**src/rtl/sio_l2b_ret_asm.sv**
```systemverilog
// Return-path assembler for one L2 bank: collects header + 16 data beats,
// checks parity, queues completed returns and issues one credit per dequeue.
module sio_l2b_ret_asm #(
  parameter int DEPTH = 2
) (
  input  logic         iol2clk,
  input  logic         rst,
  input  logic         l2b_sio_ctag_vld,
  input  logic [31:0]  l2b_sio_data,
  input  logic [1:0]   l2b_sio_parity,
  input  logic         l2b_sio_ue_err,
  output logic         ret_vld,
  input  logic         ret_rdy,
  output logic [15:0]  ret_ctag,
  output logic         ret_has_data,
  output logic [511:0] ret_data,
  output logic         ret_ue,
  output logic         ret_pe,
  output logic         sio_l2b_credit,
  output logic         ovf_err,
  output logic         proto_err
);

  localparam int AW = $clog2(DEPTH);

  typedef enum logic {ST_IDLE, ST_DATA} state_t;

  state_t        state_q, state_d;
  logic [3:0]    beat_cnt_q, beat_cnt_d;
  logic [511:0]  line_q, line_d;
  logic [15:0]   ctag_q;
  logic          ue_acc_q, pe_acc_q;
  logic [AW:0]   wr_ptr_q, rd_ptr_q;
  logic          credit_q, ovf_q, proto_q;

  logic [15:0]   mem_ctag_q [DEPTH];
  logic          mem_hd_q   [DEPTH];
  logic [511:0]  mem_data_q [DEPTH];
  logic          mem_ue_q   [DEPTH];
  logic          mem_pe_q   [DEPTH];

  logic          beat_pe;
  logic          push, push_ok, pop, full, proto_set;
  logic          push_hd, push_ue, push_pe;
  logic [15:0]   push_ctag;
  logic [511:0]  push_data;

  function automatic logic par_mismatch(input logic [31:0] d, input logic [1:0] p);
    return ((^d[31:16]) != p[1]) || ((^d[15:0]) != p[0]);
  endfunction

  assign beat_pe = par_mismatch(l2b_sio_data, l2b_sio_parity);

  always_comb begin
    state_d    = state_q;
    beat_cnt_d = beat_cnt_q;
    line_d     = line_q;
    push       = 1'b0;
    push_ctag  = ctag_q;
    push_hd    = 1'b0;
    push_data  = '0;
    push_ue    = 1'b0;
    push_pe    = 1'b0;
    proto_set  = 1'b0;
    case (state_q)
      ST_IDLE: begin
        if (l2b_sio_ctag_vld) begin
          beat_cnt_d = 4'd0;
          if (l2b_sio_data[16]) begin
            state_d = ST_DATA;
          end else begin
            push      = 1'b1;
            push_ctag = l2b_sio_data[15:0];
            push_ue   = l2b_sio_ue_err;
            push_pe   = beat_pe;
          end
        end
      end
      ST_DATA: begin
        // A header strobe here is consumed as an ordinary data beat.
        line_d[9'd511 - {beat_cnt_q, 5'd0} -: 32] = l2b_sio_data;
        beat_cnt_d = beat_cnt_q + 4'd1;
        proto_set  = l2b_sio_ctag_vld;
        if (beat_cnt_q == 4'd15) begin
          push      = 1'b1;
          push_hd   = 1'b1;
          push_data = line_d;
          push_ue   = ue_acc_q | l2b_sio_ue_err;
          push_pe   = pe_acc_q | beat_pe;
          state_d   = ST_IDLE;
        end
      end
      default: state_d = ST_IDLE;
    endcase
  end

  assign ret_vld = (wr_ptr_q != rd_ptr_q);
  assign full    = (wr_ptr_q[AW] != rd_ptr_q[AW]) && (wr_ptr_q[AW-1:0] == rd_ptr_q[AW-1:0]);
  assign pop     = ret_vld && ret_rdy;
  assign push_ok = push && (!full || pop);

  always_ff @(posedge iol2clk or posedge rst) begin
    if (rst) begin
      state_q    <= ST_IDLE;
      beat_cnt_q <= 4'd0;
      wr_ptr_q   <= '0;
      rd_ptr_q   <= '0;
      credit_q   <= 1'b0;
      ovf_q      <= 1'b0;
      proto_q    <= 1'b0;
    end else begin
      state_q    <= state_d;
      beat_cnt_q <= beat_cnt_d;
      credit_q   <= pop;
      if (push_ok)         wr_ptr_q <= wr_ptr_q + 1'b1;
      if (pop)             rd_ptr_q <= rd_ptr_q + 1'b1;
      if (push && !push_ok) ovf_q   <= 1'b1;
      if (proto_set)       proto_q  <= 1'b1;
    end
  end

  // Datapath storage carries no reset; visibility is governed by the pointers.
  always_ff @(posedge iol2clk) begin
    line_q <= line_d;
    if (state_q == ST_IDLE && l2b_sio_ctag_vld && l2b_sio_data[16]) begin
      ctag_q   <= l2b_sio_data[15:0];
      ue_acc_q <= l2b_sio_ue_err;
      pe_acc_q <= beat_pe;
    end else if (state_q == ST_DATA) begin
      ue_acc_q <= ue_acc_q | l2b_sio_ue_err;
      pe_acc_q <= pe_acc_q | beat_pe;
    end
    if (push_ok) begin
      mem_ctag_q[wr_ptr_q[AW-1:0]] <= push_ctag;
      mem_hd_q[wr_ptr_q[AW-1:0]]   <= push_hd;
      mem_data_q[wr_ptr_q[AW-1:0]] <= push_data;
      mem_ue_q[wr_ptr_q[AW-1:0]]   <= push_ue;
      mem_pe_q[wr_ptr_q[AW-1:0]]   <= push_pe;
    end
  end

  assign ret_ctag       = ret_vld ? mem_ctag_q[rd_ptr_q[AW-1:0]] : '0;
  assign ret_has_data   = ret_vld ? mem_hd_q[rd_ptr_q[AW-1:0]]   : 1'b0;
  assign ret_data       = ret_vld ? mem_data_q[rd_ptr_q[AW-1:0]] : '0;
  assign ret_ue         = ret_vld ? mem_ue_q[rd_ptr_q[AW-1:0]]   : 1'b0;
  assign ret_pe         = ret_vld ? mem_pe_q[rd_ptr_q[AW-1:0]]   : 1'b0;
  assign sio_l2b_credit = credit_q;
  assign ovf_err        = ovf_q;
  assign proto_err      = proto_q;

endmodule

```
**config.mk**
```make
export PLATFORM = ihp-sg13g2
export DESIGN_NAME = sio_l2b_ret_asm
export DESIGN_NICKNAME = d
export VERILOG_FILES = /design/src/rtl/sio_l2b_ret_asm.sv
export SDC_FILE = /design/constraint.sdc
export NUM_CORES = 2
export LEC_CHECK = 0
export BUFFER_PORTS_ARGS = -buffer_cell sg13g2_buf_2
export CAP_MARGIN = 5
export CELL_PAD_IN_SITES_DETAIL_PLACEMENT = 1
export CELL_PAD_IN_SITES_GLOBAL_PLACEMENT = 2
export CORE_ASPECT_RATIO = 1.5
export CORE_MARGIN = 22
export CORE_UTILIZATION = 42
export CTS_CLUSTER_DIAMETER = 120
export DETAILED_ROUTE_END_ITERATION = 8
export GPL_ROUTABILITY_DRIVEN = 0
export PLACE_DENSITY = 0.93
export SLEW_MARGIN = 40
export SYNTH_ARGS = -nofsm -noshare
export SYNTH_HDL_FRONTEND = slang
export SYNTH_SLANG_ARGS = --single-unit
```
**constraint.sdc**
```tcl
create_clock -name iol2clk -period 1.5 [get_ports iol2clk]
set_input_delay 0.15 -clock iol2clk [delete_from_list [all_inputs] [get_ports iol2clk]]
set_output_delay 0.15 -clock iol2clk [all_outputs]
set_load 0.02 [all_outputs]
```
## Word-level counts from Yosys, hierarchy flattened

Memories as Yosys holds them, arrays and structs flattened.
Cells that the tools add are included.

- Memory bits (writable): 1062
- Register bits: 542
- Output and inout bits: 535
- Logic and storage cells: 83
- Memories kept: 5

- Shift-type cells: 2
- Reductions and logical operators: 13
- Equality and inequality tests: 7
- Muxes and demuxes: 37
- Bitwise operators: 3
- Add/sub/neg operators: 5

Memory list:

| name | depth | bits a word | rd ports | clocked after Yosys merged registers in | write ports | RTL line | RTL |
|---|---|---|---|---|---|---|---|
| mem_data_q | 2 | 512 | 1 | 0 | 1 | 38 | `logic [511:0] mem_data_q [DEPTH];` |
| mem_ctag_q | 2 | 16 | 1 | 0 | 1 | 36 | `logic [15:0] mem_ctag_q [DEPTH];` |
| mem_hd_q | 2 | 1 | 1 | 0 | 1 | 37 | `logic mem_hd_q [DEPTH];` |
| mem_pe_q | 2 | 1 | 1 | 0 | 1 | 40 | `logic mem_pe_q [DEPTH];` |
| mem_ue_q | 2 | 1 | 1 | 0 | 1 | 39 | `logic mem_ue_q [DEPTH];` |

Operators by type and width:

| operator | count |
|---|---|
| 512-bit two-way mux | 3 |
| 32-bit by 11-bit variable shift with 543-bit output (first input constant) | 1 |
| 32-bit by 11-bit variable part select with 543-bit output | 1 |
| 512-bit bitwise mux | 1 |
| 16-bit two-way mux | 4 |
| 16-bit XOR reduction | 2 |
| 1-bit two-way mux | 23 |
| 9-bit negator with 11-bit output | 1 |
| 9-bit subtractor (first input constant) | 1 |
| 1-bit case mux with 2 select lines | 4 |
| 4-bit case mux with 2 select lines | 1 |
| 1-bit logical AND | 6 |
| 2-bit by 1-bit adder with 2-bit output (second input constant) | 2 |
| 4-bit by 1-bit adder with 4-bit output (second input constant) | 1 |
| 4-bit == test (second input constant) | 1 |
| 4-bit two-way mux | 1 |
| 1-bit != test | 3 |
| 1-bit zero test | 2 |
| 1-bit logical OR | 2 |
| 2-bit != test | 1 |
| 2-bit != test (second input constant) | 1 |
| 1-bit bitwise OR | 2 |
| 2-bit nonzero test | 1 |
| 1-bit == test | 1 |
| 1-bit NOT | 1 |

## Depth between registers and ports, before layout

- Word-level depth: 7
- Depth in mapped cells: 14
- Gate-level depth less buffers: 7

## Least setup slack after synthesis

Ideal clock, no wire load.

- Path type: register to register
- Start point: register beat_cnt_q[1]
- End point: memory mem_data_q[1][129]
- Data required time: 1.382 ns
- Cell stages (with the launch flop): 14
- Period minus slack after synthesis: 1.365 ns
- Slack: 0.135 ns
- Arrival: 1.247 ns
- Path through: dfrbpq_1 buf_8 nand2_2 buf_8 nor3_2 buf_8 nor2_2 nor2_2 nand2_2 buf_4 buf_16 buf_16 buf_16 mux2_1

- Word-level cells in the longest chain between the ends: 6
- Elaborated cells on any way between the ends: 13

Ends and longest elaborated chain:

| item | RTL line | RTL |
|---|---|---|
| from (decl) | 29 | `logic [3:0] beat_cnt_q, beat_cnt_d;` |
| from (signal assigned) | 113 | `beat_cnt_q <= beat_cnt_d;` |
| 9-bit subtractor or 4-bit == test (tied branches) | 81, 84 |  |
| 9-bit negator with 11-bit output or 1-bit two-way mux (tied branches) | 81, 84 |  |
| 32-bit by 11-bit variable part select with 543-bit output, or another cell as far along | 81 | `line_d[9'd511 - {beat_cnt_q, 5'd0} -: 32] = l2b_sio_data;` |
| 512-bit bitwise mux or 1-bit logical AND (tied branches) | 81, 100 |  |
| 512-bit two-way mux or 1-bit two-way mux (tied branches) | 84, 133 |  |
| 512-bit two-way mux or 1-bit two-way mux (tied branches) | 65, 136 |  |
| to (decl) | 38 |  |

Parallel ways exist; a longest one is shown, timed or not.

## Final worst setup path

- Start point: register rd_ptr_q[1]
- End point: memory mem_data_q[0][22]

- Word-level cells in the longest chain between the ends: 7
- Elaborated cells on any way between the ends: 9

Ends and longest elaborated chain:

| item | RTL line | RTL |
|---|---|---|
| from (decl) | 33 | `logic [AW:0] wr_ptr_q, rd_ptr_q;` |
| from (signal assigned) | 116 | `if (pop) rd_ptr_q <= rd_ptr_q + 1'b1;` |
| 1-bit != test | 98 | `assign full = (wr_ptr_q[AW] != rd_ptr_q[AW]) && (wr_ptr_q[AW-1:0] == rd_ptr_q[AW-1:0]);` |
| 1-bit logical AND | 98 |  |
| 1-bit zero test | 100 | `assign push_ok = push && (!full \|\| pop);` |
| 1-bit logical OR (*) | 100 |  |
| 1-bit logical AND (*) | 100 |  |
| 1-bit two-way mux (*) | 133 | `if (push_ok) begin` |
| 1-bit two-way mux (not written as such) (*) | 136 | `mem_data_q[wr_ptr_q[AW-1:0]] <= push_data;` |

Mark *: on every way between the ends. The rest lies on a longest branch, timed or not.

==> results.toml <==
[route]
vias = 59600
wl_um = 374000
drtAntennaViolNets = 0
drt_iter0_drc = 3375
drc_errors = 0
vias_per_cell = 5.86
drt-pass1-iter-count = 7
wl_metal4_um = 13800
routedWlPerCell_um = 36.8
wl_metal2_um = 209000
route.metal3.wl_um = 151000

[critical_path]
cpPeakStageDelay_ps = 190
cp-end-kind = "flip-flop"
critPathLaunchType = "flip-flop"
cp_num_buf_inv = 11
critPathRequiredTime_ps = 1810
path_cells = "xnor2_1, buf_1, buf_1, buf_1, buf_1, buf_1, buf_1, nor3_2, nor2_2, nand2b_2, buf_1, buf_8, buf_4, buf_2, buf_1, nand2_1, o21ai_1"
arrival_ps = 2260
cp_common_cell = "buf_1"
cp_top_family = "buffers and inverters"
critical_path.max_fanout = 8
r2r_slack_ps = -450
path_class = "flip-flop to flip-flop"
crit_slowest_cell = "dfrbpq_2"

[sta]
layout_setup_ws_ps = -451
fin_crit_ps = 1950
hold_violations = 0
slew_headroom_pct = 75.3
holdWs_ps = 147
max_clock_freq_mhz = 513
drv_fanout = 1
setup_viol = 1723
worst_slew_pin_slew_ps = 619
rsz0062_at_grt = "yes"
period_share_pct = 130
slew_violations = 0
finalClockSkew_ps = 18.4
tns_ps = -380800

[place]
dpl.cell_count = 9809
dp_slack_ps = -304
place_hpwl_um = 268000
port_buffers = 573

[status]
outcome = "finished, violations left"
violations = "max-fanout violations, negative setup slack"

[floorplan]
core_area_um2 = 317000
die_h_um = 735
rows = 182
die_area_um2 = 371000
die_w_um = 505
io_pins = 574
start_util_pct = 42.2
n_tap_cell = 0

[clocking]
cts_tree = "built"
clockRootBuffer = "buf_16"
clk_pin_slew_ps = 30
cts_buffers = 246
h-tree-depth = 5
clock_latency_ps = 470
cts_max_path_buffers = 4
cts_sinks = 1572

[synth]
synth_top_cell_by_area = "dfrbpq_1"
synth_seq_cells = 1572
yosysSeqAreaShare_pct = 57.6
avgSynthCellArea_um2 = 18.9
synth_top_cell_area_share_pct = 57.6
mappedNetlistArea_um2 = 134000
yosys_warnings = 1
synth.distinct_cells = 32
netlist_instances = 7072
synth_area_leaders = "dfrbpq_1, mux2_1, nand2_1"
synth_flop_cell = "dfrbpq_1"

[power]
power_mw = 173
ir_drop_mv = 35.4
p_leak_nw = 9110
power.density_nw_per_um2 = 968

[layout]
antenna_cells = 0
drive_above_1_share_pct = 22.3
area_delta_synth_final_pct = 33.7
n_fill_cell = 19500
final-seq-area_um2 = 77000
nets = 10200
multi_input_area_um2 = 49300
fin_cells = 10200

[job]
max_cap_viol_count = 0

[global_routing]
grt_pass1_vias = 60500
grt_usage_pct = 11.9
antenna_found_initial = 6
grt_max_degree = 17
grt_pass1_wl_um = 505000
grt-ovfl-total = 0

[worst_hold_path]
min_path_type = "primary input to flip-flop"
[cells in the mapped netlist, types with 6 or more instances]
cell	n
buf_4	26
dfrbpq_1	1572
nand2_1	1360
buf_8	209
buf_16	30
buf_1	277
mux2_1	673
inv_1	6
nor2_1	541
buf_2	135
a21oi_1	598
nand4_1	128
nand2b_1	7
xnor2_1	31
o21ai_1	907
xor2_1	7
nor2b_1	537
[stage by stage]
stage               util [%]  cell area [um2]
floorplan                  -           145000
detailed placement      48.6           154000
global route            56.5           179000
finish                  56.5           179000
CTS                     54.5           173000
global placement        48.6           154000
[report_power, final]
| group | switching [mW] | internal [mW] |
|---|---|---|
| sequential | 4.98 | 74.7 |
| combinational | 25.1 | 30.7 |
| clock | 13.2 | 24.4 |
| total | 43.3 | 130 |
[worst reg2reg max path, stage by stage, from the launching register on]
cell and delay (ps):
dfrbpq_2 190, xnor2_1 110, buf_1 80, buf_1 60
buf_1 60, buf_1 70, buf_1 60, buf_1 70
nor3_2 120, nor2_2 90, nand2b_2 90, buf_1 120
buf_8 120, buf_4 120, buf_2 80, buf_1 180
nand2_1 130, o21ai_1 70
[cells by family (layout without fill, tap and decap cells)]
| group | Yosys count | in the layout | synth area share [%] |
|---|---|---|---|
| AOI/OAI and AO/OA | 1512 | 1512 | 10.3 |
| muxes | 673 | 673 | 9.13 |
| and+or+nand+nor | 2592 | 2592 | 15.2 |
| other | 1 | 1560 | 0.00542 |
| xor gates and xnor gates | 38 | 38 | 0.412 |
| DFF | 1572 | 1572 | 57.6 |
| buffers and inverters | 684 | 2216 | 7.43 |
[per-layer routing]
layer / track usage [%] / part of all wire (%) / vias to the layer above
Metal1: - / - / 29500
Metal2: 30.4 / 56 / 28700
Metal3: 17.8 / 40 / 1358
Metal4: 0.498 / 3.7 / 10
Metal5: 0 / 0.0067 / -
[path summary, 6_finish.rpt]
kind	from	to	depth (start not counted)
setup / recovery	rd_ptr_q[1]	mem_data_q[0][22]	17
hold / removal	l2b_sio_data[17]	mem_data_q[0][177]	4
setup reg to reg	rd_ptr_q[1]	mem_data_q[0][22]	17
hold reg to reg	mem_data_q[0][272]	mem_data_q[0][272]	2
max in group asynchronous	rst	sio_l2b_credit	3
min in group asynchronous	rst	beat_cnt_q[1]	2
[repair_timing]
item | CTS | global route
hold endpoints to repair | 52 | 0
setup endpoints to repair | 1590 | 1895
resized for setup | 812 | 722
pin swaps | 117 | 177
hold buffers | 23 | 0
setup buffers | 48 | 59
[registers in the layout, indices dropped and copies added, names as in the netlist, 2 cells and up]
signal / count
beat_cnt_q: 4
mem_data_q: 1024
mem_ctag_q: 32
ctag_q: 16
wr_ptr_q: 2
mem_hd_q: 2
rd_ptr_q: 2
mem_pe_q: 2
mem_ue_q: 2
line_q: 480
[cell usage in the layout (no fill, tap or decap), drive strengths merged]
cell,instances
and2,3
dlygate4sd3,23
inv,8
buf,2185
a21o,4
xor2,7
nor2b,538
or4,1
nor2,543
xnor2,31
mux2,673
a21oi,598
nand2b,8
o21ai,907
nand3,2
a22oi,3
dfrbpq,1572
or3,1
nand4,128
tiehi,1560
nand3b,1
nor3,4
nand2,1363
[area by class of cell]
type | count | area share, %
Clock buffer | 252 | 6.38
Clock inverter | 1 | 0.00304
Inverter | 7 | 0.0223
Multi-Input combinational cell | 4815 | 27.6
Sequential cell | 1572 | 43.1
Tie cell | 1560 | 6.33
Timing Repair Buffer | 1956 | 16.6
No activity file was read; power rests on OpenSTA's default activity.
